**src/rtl/muldiv_iter_if.sv**
```systemverilog
// muldiv_iter_if: operand/result bus and start/busy/done handshake of muldiv_iter.
// master drives operands and the start request; slave returns status and HI/LO.
interface muldiv_iter_if #(
  parameter int WIDTH = 32
);
  logic [WIDTH-1:0] DA;
  logic [WIDTH-1:0] DB;
  logic [2:0]       op;
  logic             start;
  logic             busy;
  logic             done;
  logic [WIDTH-1:0] HI;
  logic [WIDTH-1:0] LO;

  modport master (output DA, DB, op, start, input busy, done, HI, LO);
  modport slave  (input DA, DB, op, start, output busy, done, HI, LO);
endinterface

```
**src/rtl/muldiv_iter.sv**
```systemverilog
// muldiv_iter: iterative HI/LO multiply/divide unit.
// A radix-2 shift-add multiplier and a restoring divider share one rem/quo
// register pair. Operands are reduced to magnitudes on entry and the result
// sign is fixed up in a single FIX cycle before HI/LO are written.
// Optional feature: define MULDIV_FAST_MUL_EN to compute mult/multu with a
// single-cycle array multiplier (IDLE -> FIX directly). Division always iterates.
module muldiv_iter #(
  parameter int WIDTH = 32
) (
  input logic          clk,
  input logic          rst_n,
  muldiv_iter_if.slave bus
);

  localparam int            CW       = $clog2(WIDTH);
  localparam logic [CW-1:0] CNT_LAST = CW'(WIDTH - 1);

  typedef enum logic [1:0] {
    ST_IDLE = 2'd0,
    ST_CALC = 2'd1,
    ST_FIX  = 2'd2
  } state_t;

  state_t           state_q, state_d;
  logic [CW-1:0]    cnt_q, cnt_d;
  logic [WIDTH-1:0] rem_q, rem_d;     // partial product high half / partial remainder
  logic [WIDTH-1:0] quo_q, quo_d;     // multiplier bits / dividend bits shifting into quotient
  logic [WIDTH-1:0] b_q, b_d;         // |multiplicand| or |divisor|
  logic [WIDTH-1:0] hi_q, hi_d;
  logic [WIDTH-1:0] lo_q, lo_d;
  logic             is_div_q, is_div_d;
  logic             neg_q, neg_d;         // negate product (mult) or quotient (div)
  logic             neg_rem_q, neg_rem_d; // negate remainder (div)
  logic             busy_q, busy_d;
  logic             done_q, done_d;

  logic             signed_op_s;
  logic             sign_a_s;
  logic             sign_b_s;
  logic             b_zero_s;
  logic [WIDTH-1:0] mag_a_s;
  logic [WIDTH-1:0] mag_b_s;
  logic [WIDTH:0]   mul_sum_s;
  logic [WIDTH:0]   div_shift_s;
  logic [WIDTH:0]   div_diff_s;
  logic [2*WIDTH-1:0] prod_s;
  logic [2*WIDTH-1:0] prod_fix_s;

  // Two's-complement negation of a WIDTH-bit value.
  function automatic logic [WIDTH-1:0] negate_w(input logic [WIDTH-1:0] x);
    return {WIDTH{1'b0}} - x;
  endfunction

`ifdef MULDIV_FAST_MUL_EN
  logic [2*WIDTH-1:0] fast_prod_s;

  // Single-cycle magnitude product used when the fast multiplier is built in.
  always_comb begin
    fast_prod_s = {{WIDTH{1'b0}}, mag_a_s} * {{WIDTH{1'b0}}, mag_b_s};
  end
`endif

  // Operand conditioning: signed ops (mult, div) work on magnitudes.
  always_comb begin
    signed_op_s = ~bus.op[2] & ~bus.op[0];
    sign_a_s    = signed_op_s & bus.DA[WIDTH-1];
    sign_b_s    = signed_op_s & bus.DB[WIDTH-1];
    mag_a_s     = sign_a_s ? negate_w(bus.DA) : bus.DA;
    mag_b_s     = sign_b_s ? negate_w(bus.DB) : bus.DB;
    b_zero_s    = (bus.DB == {WIDTH{1'b0}});
  end

  // One iteration step for each algorithm plus the signed product fix-up.
  always_comb begin
    mul_sum_s   = {1'b0, rem_q} + (quo_q[0] ? {1'b0, b_q} : {(WIDTH+1){1'b0}});
    div_shift_s = {rem_q, quo_q[WIDTH-1]};
    div_diff_s  = div_shift_s - {1'b0, b_q};
    prod_s      = {rem_q, quo_q};
    prod_fix_s  = neg_q ? ({(2*WIDTH){1'b0}} - prod_s) : prod_s;
  end

  // Control FSM next state and datapath register updates.
  always_comb begin
    state_d   = state_q;
    cnt_d     = cnt_q;
    rem_d     = rem_q;
    quo_d     = quo_q;
    b_d       = b_q;
    hi_d      = hi_q;
    lo_d      = lo_q;
    is_div_d  = is_div_q;
    neg_d     = neg_q;
    neg_rem_d = neg_rem_q;
    done_d    = 1'b0;

    case (state_q)
      ST_IDLE: begin
        if (bus.start) begin
          if (~bus.op[2]) begin
            rem_d     = {WIDTH{1'b0}};
            quo_d     = mag_a_s;
            b_d       = mag_b_s;
            cnt_d     = {CW{1'b0}};
            is_div_d  = bus.op[1];
            neg_rem_d = sign_a_s;
            // Divide by zero must leave the all-ones quotient uncorrected.
            neg_d     = (sign_a_s ^ sign_b_s) & ~(bus.op[1] & b_zero_s);
`ifdef MULDIV_FAST_MUL_EN
            if (~bus.op[1]) begin
              {rem_d, quo_d} = fast_prod_s;
              state_d        = ST_FIX;
            end else begin
              state_d = ST_CALC;
            end
`else
            state_d = ST_CALC;
`endif
          end else if (~bus.op[1]) begin
            if (bus.op[0]) begin
              lo_d = bus.DA;
            end else begin
              hi_d = bus.DA;
            end
          end else begin
            state_d = ST_IDLE;  // reserved op codes do nothing
          end
        end else begin
          state_d = ST_IDLE;
        end
      end

      ST_CALC: begin
        if (is_div_q) begin
          if (div_diff_s[WIDTH]) begin
            rem_d = div_shift_s[WIDTH-1:0];
            quo_d = {quo_q[WIDTH-2:0], 1'b0};
          end else begin
            rem_d = div_diff_s[WIDTH-1:0];
            quo_d = {quo_q[WIDTH-2:0], 1'b1};
          end
        end else begin
          rem_d = mul_sum_s[WIDTH:1];
          quo_d = {mul_sum_s[0], quo_q[WIDTH-1:1]};
        end
        cnt_d = cnt_q + CW'(1);
        if (cnt_q == CNT_LAST) begin
          state_d = ST_FIX;
        end else begin
          state_d = ST_CALC;
        end
      end

      ST_FIX: begin
        if (is_div_q) begin
          hi_d = neg_rem_q ? negate_w(rem_q) : rem_q;
          lo_d = neg_q ? negate_w(quo_q) : quo_q;
        end else begin
          hi_d = prod_fix_s[2*WIDTH-1:WIDTH];
          lo_d = prod_fix_s[WIDTH-1:0];
        end
        done_d  = 1'b1;
        state_d = ST_IDLE;
      end

      default: begin
        state_d = ST_IDLE;
      end
    endcase

    busy_d = (state_d != ST_IDLE);
  end

  // State and datapath registers with synchronous active-low reset.
  always_ff @(posedge clk) begin
    if (!rst_n) begin
      state_q   <= ST_IDLE;
      cnt_q     <= {CW{1'b0}};
      rem_q     <= {WIDTH{1'b0}};
      quo_q     <= {WIDTH{1'b0}};
      b_q       <= {WIDTH{1'b0}};
      hi_q      <= {WIDTH{1'b0}};
      lo_q      <= {WIDTH{1'b0}};
      is_div_q  <= 1'b0;
      neg_q     <= 1'b0;
      neg_rem_q <= 1'b0;
      busy_q    <= 1'b0;
      done_q    <= 1'b0;
    end else begin
      state_q   <= state_d;
      cnt_q     <= cnt_d;
      rem_q     <= rem_d;
      quo_q     <= quo_d;
      b_q       <= b_d;
      hi_q      <= hi_d;
      lo_q      <= lo_d;
      is_div_q  <= is_div_d;
      neg_q     <= neg_d;
      neg_rem_q <= neg_rem_d;
      busy_q    <= busy_d;
      done_q    <= done_d;
    end
  end

  assign bus.busy = busy_q;
  assign bus.done = done_q;
  assign bus.HI   = hi_q;
  assign bus.LO   = lo_q;

endmodule
```
**src/flat_wrapper.sv**
```systemverilog
// flat-port wrapper written by rule: the top's interface ports become plain ports
module muldiv_iter_flat 
#(
  parameter int WIDTH = 32
)
  (clk, rst_n, bus_DA, bus_DB, bus_op, bus_start, bus_busy, bus_done, bus_HI, bus_LO);
  muldiv_iter_if #(.WIDTH(WIDTH)) bus_i ();
  input logic clk;
  input logic rst_n;
  input wire logic [$bits(bus_i.DA)-1:0] bus_DA;
  input wire logic [$bits(bus_i.DB)-1:0] bus_DB;
  input wire logic [$bits(bus_i.op)-1:0] bus_op;
  input wire logic [$bits(bus_i.start)-1:0] bus_start;
  output wire logic [$bits(bus_i.busy)-1:0] bus_busy;
  output wire logic [$bits(bus_i.done)-1:0] bus_done;
  output wire logic [$bits(bus_i.HI)-1:0] bus_HI;
  output wire logic [$bits(bus_i.LO)-1:0] bus_LO;
  assign bus_i.DA = bus_DA;
  assign bus_i.DB = bus_DB;
  assign bus_i.op = bus_op;
  assign bus_i.start = bus_start;
  assign bus_busy = bus_i.busy;
  assign bus_done = bus_i.done;
  assign bus_HI = bus_i.HI;
  assign bus_LO = bus_i.LO;
  muldiv_iter #(.WIDTH(WIDTH)) u_core (.clk(clk), .rst_n(rst_n), .bus(bus_i));
endmodule
```
**config.mk**
```make
export PLATFORM = ihp-sg13g2
export DESIGN_NAME = muldiv_iter_flat
export DESIGN_NICKNAME = d
export VERILOG_FILES = /design/src/rtl/muldiv_iter_if.sv /design/src/rtl/muldiv_iter.sv /design/src/flat_wrapper.sv
export SDC_FILE = /design/constraint.sdc
export NUM_CORES = 1
export LEC_CHECK = 0
export BUFFER_PORTS_ARGS = -buffer_cell sg13g2_buf_2
export CORE_ASPECT_RATIO = 0.9
export CORE_UTILIZATION = 30
export CTS_CLUSTER_DIAMETER = 200
export DETAILED_ROUTE_END_ITERATION = 7
export GPL_TIMING_DRIVEN = 0
export PLACE_DENSITY = 0.49
export SLEW_MARGIN = 20
export SYNTH_ARGS = -nofsm -noshare
export SYNTH_HDL_FRONTEND = slang
export SYNTH_SLANG_ARGS = --single-unit
```
**constraint.sdc**
```tcl
create_clock -name clk -period 5.5 [get_ports clk]
set_input_delay 0.55 -clock clk [delete_from_list [all_inputs] [get_ports clk]]
set_output_delay 0.55 -clock clk [all_outputs]
set_load 0.05 [all_outputs]
```
==> results.cfg, run 1 <==
[synthesis]
syn_avg_cell_area_um2 = 12.7
synth_cell_types = 37
syn_inst = 2242
synth_seq_cells = 172
synth_area_um2 = 28500
seq_area_frac_synth_pct = 29.6
synth_warnings = 1

[floorplan]
row_count = 76
fp.dieArea_um2 = 118000
die_x_um = 360
n_tap_cell = 0
ios = 136
die_y_um = 327
coreArea_um2 = 93200
initial_core_util_pct = 30.6

[cts]
cts_tree = built
ctsHoldBuffers = 0
ctsResizeCount = 0
clk_latency_ns = 0.31
clock-sinks = 172
h-tree-depth = 5
clock-root-buffer = buf_16
cts_setup_buffers = 0
clk_path_buf_depth = 3
cts_buffers = 49
clk_pin_slew_ns = 0.02

[min_path]
hold_class = flip-flop to flip-flop
holdPathStages = 2

[sta]
maxSlewHeadroom_pct = 69.9
rsz0062_at_grt = no
fmax_mhz = 235
slew_viol_final = 0
drv_fanout = 1
worst_slew_pin_slew_ns = 0.754
layout_setup_ws_ns = 1.24
tns_ns = 0
clock_skew_ns = 0.0159
hold_violations = 0
finalSetupViolCount = 0
post-route-period-util_pct = 77.5
finalCriticalPeriod_ns = 4.26

[run_status]
status = finished with violations
violations = fanout limit

[place]
pre_cts_ws_ns = 1.28
port_buffers = 107
routabilityCongestion = 0.482
hpwl_um = 74600

[final_layout]
fillers = 6269
post-route-util_pct = 36.6
area_growth_pct = 19.6
antenna_cells = 0
drive_gt1_share_pct = 8.39
final_nets = 2791

[grt]
grt_util_all_layers_pct = 9.85
grt_pass1_vias = 16425
antenna_found_initial = 0
overflow = 0
grt_pass1_wl_um = 129000
grt_start_max_net_pins = 17

[power_and_ir_drop]
peakVddDrop_v = 0.00415
totalPowerFinal_mw = 4.18
powerDensity_nw_per_um2 = 123
leakagePower_nw = 3820

[critical_path]
crit_path_end_kind = flip-flop
critPathKind = flip-flop to flip-flop
cp-start-kind = flip-flop
reg2reg_depth = 22
arrival_ns = 4.41
required_ns = 5.65
cp_max_fo = 8
r2r_slack_ns = 1.24

[drt]
vias_per_cell = 6.02
vias = 16440
drt-wirelength-per-cell_um = 33.0
first_pass_iters = 5
drt-initial-drc-count = 1135
drc_errors = 0
ant_nets = 0
postRouteWirelength_um = 90100

[run]
max_cap_violations = 0
## critical path, cell delays in order (launching register included)
cell      delay, ns
dfrbpq_1       0.18
buf_8          0.09
buf_1          0.16
buf_4          0.15
buf_1          0.21
buf_2          0.17
buf_1          0.19
buf_2          0.15
buf_1          0.23
buf_1          0.16
buf_1          0.17
buf_1          0.13
buf_1          0.18
buf_1          0.20
buf_1          0.27
buf_1          0.22
buf_1          0.27
buf_1          0.23
buf_1          0.31
a21oi_1        0.14
xnor2_1        0.12
a22oi_1        0.09
o21ai_1        0.10
## per-layer routing
layer	GRT usage (%)	routed length [µm]
Metal5	0	58
Metal4	0.458	3350
Metal2	21.9	43000
Metal3	17.4	43700
## cells in the final DEF, fill, tap and decap left out, types with 6 or more instances in the layout
| cell | count |
|---|---|
| xor2_1 | 79 |
| nor4_2 | 10 |
| tiehi | 172 |
| and4_1 | 6 |
| inv_1 | 79 |
| and3_1 | 8 |
| nor2_1 | 182 |
| xnor2_1 | 163 |
| buf_4 | 16 |
| buf_16 | 49 |
| a221oi_1 | 22 |
| buf_1 | 391 |
| mux2_1 | 80 |
| nand3_1 | 55 |
| o21ai_1 | 268 |
| nor4_1 | 15 |
| a21o_1 | 18 |
| a21oi_1 | 161 |
| nand4_1 | 14 |
| buf_2 | 141 |
| and2_1 | 56 |
| nand2b_1 | 53 |
| dfrbpq_1 | 172 |
| nor3_1 | 69 |
| nor2b_1 | 34 |
| nand3b_1 | 11 |
| nand2_1 | 296 |
| a22oi_1 | 61 |
| or2_1 | 27 |
## synthesized netlist by cell type
| cell type | number | area [µm²] |
|---|---|---|
| a21o_1 | 18 | 229 |
| a21o_2 | 1 | 14.5 |
| a21oi_1 | 161 | 1460 |
| a21oi_2 | 3 | 43.5 |
| a221oi_1 | 22 | 319 |
| a22oi_1 | 61 | 662 |
| and2_1 | 56 | 508 |
| and3_1 | 8 | 102 |
| and4_1 | 6 | 87.1 |
| buf_1 | 241 | 1750 |
| buf_2 | 34 | 308 |
| buf_4 | 16 | 232 |
| buf_8 | 2 | 47.2 |
| dfrbpq_1 | 172 | 8430 |
| inv_1 | 67 | 365 |
| mux2_1 | 80 | 1450 |
| nand2_1 | 296 | 2150 |
| nand2_2 | 1 | 10.9 |
| nand2b_1 | 53 | 481 |
| nand2b_2 | 1 | 14.5 |
| nand3_1 | 55 | 499 |
| nand3b_1 | 11 | 140 |
| nand4_1 | 14 | 152 |
| nor2_1 | 182 | 1320 |
| nor2_2 | 1 | 10.9 |
| nor2b_1 | 34 | 308 |
| nor3_1 | 69 | 626 |
| nor3_2 | 4 | 65.3 |
| nor4_1 | 15 | 163 |
| nor4_2 | 10 | 218 |
| o21ai_1 | 268 | 2430 |
| or2_1 | 27 | 245 |
| or3_1 | 5 | 63.5 |
| or4_1 | 5 | 72.6 |
| tiehi | 1 | 7.26 |
| xnor2_1 | 163 | 2370 |
| xor2_1 | 79 | 1150 |
## kinds of logic (layout without fill, tap and decap cells)
logic type | after synthesis | in the layout | share of synthesized area (%)
AOI/OAI and AO/OA | 534 | 534 | 18.1
xor gates and xnor gates | 242 | 242 | 12.3
buffers and inverters | 360 | 678 | 9.48
DFF | 172 | 172 | 29.6
muxes | 80 | 80 | 5.09
other | 1 | 172 | 0.0255
and+or+nand+nor | 853 | 853 | 25.4
## flip-flops by register name (all words and copies together) (netlist names)
| signal | cells |
|---|---|
| u_core.bus.HI | 32 |
| u_core.b_q | 32 |
| u_core.cnt_q | 5 |
| u_core.bus.busy | 1 |
| u_core.quo_q | 32 |
| u_core.neg_q | 1 |
| u_core.bus.LO | 32 |
| u_core.state_q | 2 |
| u_core.rem_q | 32 |
| u_core.neg_rem_q | 1 |
| u_core.is_div_q | 1 |
| u_core.bus.done | 1 |
## where the power goes
part / internal [mW] / switching [mW]
clock: 1.30 / 0.538
sequential: 1.75 / 0.00881
combinational: 0.208 / 0.368
total: 3.26 / 0.915
## path summary, 6_finish.rpt
path / startpoint / end
worst max-delay path: u_core.quo_q[0]$_SDFFE_PN0P_ / u_core.rem_q[10]$_SDFFE_PN0P_
worst min register to register: u_core.neg_rem_q$_SDFFE_PN0P_ / u_core.neg_rem_q$_SDFFE_PN0P_
worst min-delay path: u_core.neg_rem_q$_SDFFE_PN0P_ / u_core.neg_rem_q$_SDFFE_PN0P_
worst max register to register: u_core.quo_q[0]$_SDFFE_PN0P_ / u_core.rem_q[10]$_SDFFE_PN0P_
## final cells by class
| cell class | count | area, µm² | area share (%) |
|---|---|---|---|
| multi-input combinational | 1709 | 17400 | 50.9 |
| sequential | 172 | 8430 | 24.7 |
| buffer | 293 | 2340 | 6.86 |
| clock buffer | 49 | 2220 | 6.52 |
| timing repair buffer | 257 | 2060 | 6.04 |
| tie | 172 | 1250 | 3.66 |
| inverter | 67 | 365 | 1.07 |
| clock inverter | 12 | 65.3 | 0.192 |
## through the flow
step	area, µm²	hold slack, ns	std cells
floorplan	29700	0.274	2413
global placement	30700	0.295	2520
detailed placement	31800	0.292	2670
CTS	34100	0.308	2731
global route	34100	0.316	2731
finish	34100	0.312	2731
(Power assumes the default switching activity.)
==> run 2, diff against run 1 <==
Settings changed: PLACE_DENSITY 0.49 to 0.51.
Clock period 5.5 ns to 3.6 ns, I/O delays scaled along.
==> run 2 against run 1 <==
Against the previous run: the run still ends with fanout limit unresolved; clock skew barely moved; final area up 0.47%; setup slack got worse by 1.1 ns; clock power up 52%; hold slack about the same; fmax grew 24%; combinational power rose by 55%.
==> results.cfg, run 2 (synthesis results as in run 1) <==
[run_status]
status = finished with violations
violations = fanout limit

[power_and_ir_drop]
powerDensity_nw_per_um2 = 186
peakVddDrop_v = 0.0105
leakagePower_nw = 3810
totalPowerFinal_mw = 6.38

[drt]
first_pass_iters = 5
drt-wirelength-per-cell_um = 32.2
drt-initial-drc-count = 1048
ant_nets = 0
postRouteWirelength_um = 88200
vias_per_cell = 6.07
vias = 16624
drc_errors = 0

[critical_path]
critPathKind = flip-flop to flip-flop
arrival_ns = 3.62
cp_max_fo = 8
crit_path_end_kind = flip-flop
required_ns = 3.79
cp-start-kind = flip-flop

[grt]
grt_pass1_vias = 16585
grt_util_all_layers_pct = 9.62
overflow = 0
grt_start_max_net_pins = 17
grt_pass1_wl_um = 127000
antenna_found_initial = 0

[final_layout]
final_common_cell = buf_1
multi_input_area_um2 = 17400
area_growth_pct = 20.2
final_cell_mix = buf_1 (379), nand2_1 (296), o21ai_1 (268)
regArea_um2 = 8430
antenna_cells = 0
fillers = 6293
final_cells = 2739
final_nets = 2799
drive_gt1_share_pct = 9.31
final_area_um2 = 34200

[floorplan]
die_y_um = 327
row_count = 76
die_x_um = 360
fp.dieArea_um2 = 118000
coreArea_um2 = 93200
n_tap_cell = 0
initial_core_util_pct = 30.6
ios = 136

[place]
routabilityCongestion = 0.499
hpwl_um = 73100
placed_cell_area_um2 = 31800
port_buffers = 107
dpl.cell_count = 2670

[cts]
clock-sinks = 172
h-tree-depth = 5
ctsHoldBuffers = 0
cts_buffers = 49
clk_path_buf_depth = 3
clk_pin_slew_ns = 0.02
clk_latency_ns = 0.31
cts_tree = built
clock-root-buffer = buf_16

[sta]
post-route-period-util_pct = 95.2
maxSlewHeadroom_pct = 84.6
slew_viol_final = 0
worst_slew_pin_slew_ns = 0.386
finalCriticalPeriod_ns = 3.43
whs_ns = 0.312
fmax_mhz = 292
hold_violations = 0
clock_skew_ns = 0.0162
finalSetupViolCount = 0
drv_fanout = 1

[run]
max_cap_violations = 0

[min_path]
hold_class = flip-flop to flip-flop
run 2: changes by cell type in the layout (fill, tap and decap cells not counted):
cell    delta
nor4_2     +2
nor2_1     -1
inv_2      +1
inv_4      +1
nor3_1     -1
buf_4      +5
nor2_2     +1
inv_1      -2
nor3_2     +1
buf_1     -12
buf_2     +15
nor4_1     -2
run 2: per-layer routing:
metal	wire, µm	vias to the layer above	GRT usage (%)
Metal1	-	8386	-
Metal2	41500	7708	21.3
Metal3	42600	505	17.0
Metal4	3880	25	0.444
Metal5	218	-	0
run 2: report_power, final:
part | total, mW | internal (mW) | switching (mW)
Clock | 2.80 | 1.98 | 0.811
Combinational | 0.891 | 0.328 | 0.562
Sequential | 2.69 | 2.68 | 0.0134
run 2: area by class of cell:
| cell class | count | share of cell area [%] |
|---|---|---|
| multi-input cells | 1709 | 50.8 |
| repair buffers | 265 | 6.35 |
| clock inverters | 12 | 0.191 |
| flip-flops and latches | 172 | 24.6 |
| inverters | 67 | 1.09 |
| tie cells | 172 | 3.65 |
| plain buffers | 293 | 6.85 |
| clock buffers | 49 | 6.49 |
run 2: final timing paths:
| check | from | endpoint | slack [ns] | depth (start not counted) |
|---|---|---|---|---|
| worst min-delay path | u_core.quo_q[8]$_SDFFE_PN0P_ | u_core.quo_q[8]$_SDFFE_PN0P_ | 0.31 | 2 |
| worst max register to register | u_core.quo_q[0]$_SDFFE_PN0P_ | u_core.rem_q[29]$_SDFFE_PN0P_ | 0.17 | 26 |
| worst min register to register | u_core.quo_q[8]$_SDFFE_PN0P_ | u_core.quo_q[8]$_SDFFE_PN0P_ | 0.31 | 2 |
| worst max-delay path | u_core.quo_q[0]$_SDFFE_PN0P_ | u_core.rem_q[29]$_SDFFE_PN0P_ | 0.17 | 26 |
run 2: per-stage QoR:
step | TNS (ns) | util (%) | worst slack (ns)
after floorplan | 0 | - | 0.816
final | 0 | 36.7 | 0.172
after CTS | 0 | 36.6 | 0.0137
after global placement | 0 | 32.9 | 0.134
after detailed placement | -9.85 | 34.1 | -0.691
after global routing | -0.0315 | 36.7 | -0.0157
run 2: repair_timing:
item | CTS | global route
setup buffers | 0 | 8
resized for setup | 13 | 16
endpoints found under the hold margin | 0 | 0
pin swaps | 1 | 6
setup endpoints to repair | 33 | 30
run 2: critical path, cell delays in order (launching register included):
cell and delay [ns]:
dfrbpq_1 0.18, buf_8 0.09, buf_2 0.12, buf_4 0.10, buf_2 0.13, buf_2 0.13
buf_2 0.14, buf_2 0.12, buf_2 0.14, a221oi_1 0.25, nand2_1 0.09, o21ai_1 0.15
buf_2 0.14, a21oi_1 0.07, nor2_2 0.12, a21oi_1 0.06, o21ai_1 0.11, buf_1 0.14
nand3_1 0.10, buf_1 0.12, o21ai_1 0.13, buf_2 0.12, a221oi_1 0.07, a22oi_1 0.15
mux2_1 0.20, a21oi_1 0.08, or2_1 0.08
==> run 3, diff against run 2 <==
Settings changed: BUFFER_PORTS_ARGS -buffer_cell sg13g2_buf_2 to not set, CORE_MARGIN set to 20, DONT_BUFFER_PORTS set to 1, PLACE_DENSITY 0.51 to 0.49.
==> run 3 against run 2 <==
Against the previous run: the flow still finishes with violations (fanout limit); final cell count fell by 4.0%; wire length rose by 2.7%; non-clock buffer count fell by 109; via count is 0.58% lower; sequential power about the same; clock power is essentially flat; hold slack worse by 0.070 ns.
==> results.cfg, run 3 (synthesis results as in run 1) <==
[run_status]
status = finished with violations
violations = fanout limit

[drt]
ant_nets = 0
drt-initial-drc-count = 1008
drc_errors = 0
first_pass_iters = 5
drt-wirelength-per-cell_um = 34.4
postRouteWirelength_um = 90600
vias = 16527
vias_per_cell = 6.28

[grt]
grt_pass1_wl_um = 129000
overflow = 0
grt_util_all_layers_pct = 9.55
grt_pass1_vias = 15976
antenna_found_initial = 0
grt_start_max_net_pins = 17

[cts]
cts_buffers = 49
clock-root-buffer = buf_16
clk_pin_slew_ns = 0.03
h-tree-depth = 5
clock-sinks = 172
cts_tree = built
clk_path_buf_depth = 3
clk_latency_ns = 0.30

[power_and_ir_drop]
leakagePower_nw = 3880
powerDensity_nw_per_um2 = 192
peakVddDrop_v = 0.00449

[min_path]
hold_class = primary input to flip-flop

[final_layout]
final_common_cell = buf_1
area_growth_pct = 16.8
final_area_um2 = 33300
regArea_um2 = 8430
final_nets = 2690
antenna_cells = 0
multi_input_area_um2 = 17400
fillers = 6220
final_cell_mix = buf_1 (379), nand2_1 (296), o21ai_1 (268)
drive_gt1_share_pct = 5.59

[critical_path]
cp_top_family = compound AO/OA/AOI/OAI gates
worst-path-buf-inv = 7
critPathKind = flip-flop to flip-flop
cp-start-kind = flip-flop
timing.critical_path.cells = buf_1, buf_1, buf_1, nor2b_1, a21oi_1, o21ai_1, a21oi_1, a21oi_1, a21oi_1, o21ai_1, nand3b_1, buf_4, a221oi_1, buf_2, o21ai_1, and4_1, xnor2_1, buf_2, buf_4, nand2_1, xnor2_1, o21ai_1
required_ns = 3.74
slowest_stage = o21ai_1
arrival_ns = 3.49
crit_path_end_kind = flip-flop
critPathMaxStageDelay_ns = 0.22
cp_max_fo = 8

[sta]
slew_viol_final = 0
tns_ns = 0
rsz0062_at_grt = yes
post-route-period-util_pct = 93.1
maxSlewHeadroom_pct = 82.8
finalCriticalPeriod_ns = 3.35
drv_fanout = 1
finalSetupViolCount = 0
hold_violations = 0
fmax_mhz = 298
worst_slew_pin_slew_ns = 0.431
clock_skew_ns = 0.00911

[floorplan]
fp.dieArea_um2 = 121000
initial_core_util_pct = 30.6
coreArea_um2 = 93200
row_count = 76
n_tap_cell = 0
die_y_um = 332
ios = 136
die_x_um = 365

[place]
placed_cell_area_um2 = 30800
routabilityCongestion = 0.478
hpwl_um = 74500
port_buffers = 0

[run]
max_cap_violations = 0
-- run 3: area by class of cell --
cell class / count / share of cell area, %
plain buffers: 293 / 7.03
clock buffers: 49 / 6.68
clock inverters: 12 / 0.196
inverters: 67 / 1.12
multi-input cells: 1709 / 52.3
flip-flops and latches: 172 / 25.3
tie cells: 172 / 3.75
repair buffers: 156 / 3.62
-- run 3: repair_timing --
item,4_1_cts,5_1_grt
resized for setup,13,13
setup endpoints to repair,34,33
setup buffers,0,6
hold buffers,0,0
hold endpoints to repair,0,0
pin swaps,0,6
-- run 3: where the power goes --
group / switching (mW) / internal (mW) / total [mW]
combinational: 0.522 / 0.311 / 0.833
sequential: 0.0399 / 2.68 / 2.72
clock: 0.844 / 1.98 / 2.83
total: 1.41 / 4.97 / 6.38
-- run 3: path summary, 6_finish.rpt --
path,start,endpoint,slack [ns],cells after the start
max,u_core.rem_q[14]$_SDFFE_PN0P_,u_core.rem_q[10]$_SDFFE_PN0P_,0.25,22
min,bus_DB[24],u_core.b_q[24]$_SDFFE_PN0P_,0.24,2
max reg2reg,u_core.rem_q[14]$_SDFFE_PN0P_,u_core.rem_q[10]$_SDFFE_PN0P_,0.25,22
min reg2reg,u_core.neg_rem_q$_SDFFE_PN0P_,u_core.neg_rem_q$_SDFFE_PN0P_,0.31,2
-- run 3: per-layer routing --
| metal | track usage (%) | vias to the layer above | routed length (µm) |
|---|---|---|---|
| Metal3 | 15.3 | 542 | 39700 |
| Metal2 | 23.5 | 7802 | 46900 |
| Metal1 | - | 8181 | - |
| Metal5 | 0 | - | 10 |
| Metal4 | 0.249 | 2 | 3930 |
-- run 3: stage by stage --
step	utilization, %	setup slack, ns	cells	power (mW)	hold WS, ns
5_1_grt	35.7	-0.0232	2630	6.58	0.209
3_5_place_dp	33.1	-0.671	2563	3.54	0.300
6_report	35.7	0.248	2630	6.38	0.242
4_1_cts	35.6	0.00403	2624	6.39	0.199
3_3_place_gp	31.9	0.0588	2413	3.49	0.295
2_1_floorplan	-	0.816	2413	3.30	0.274
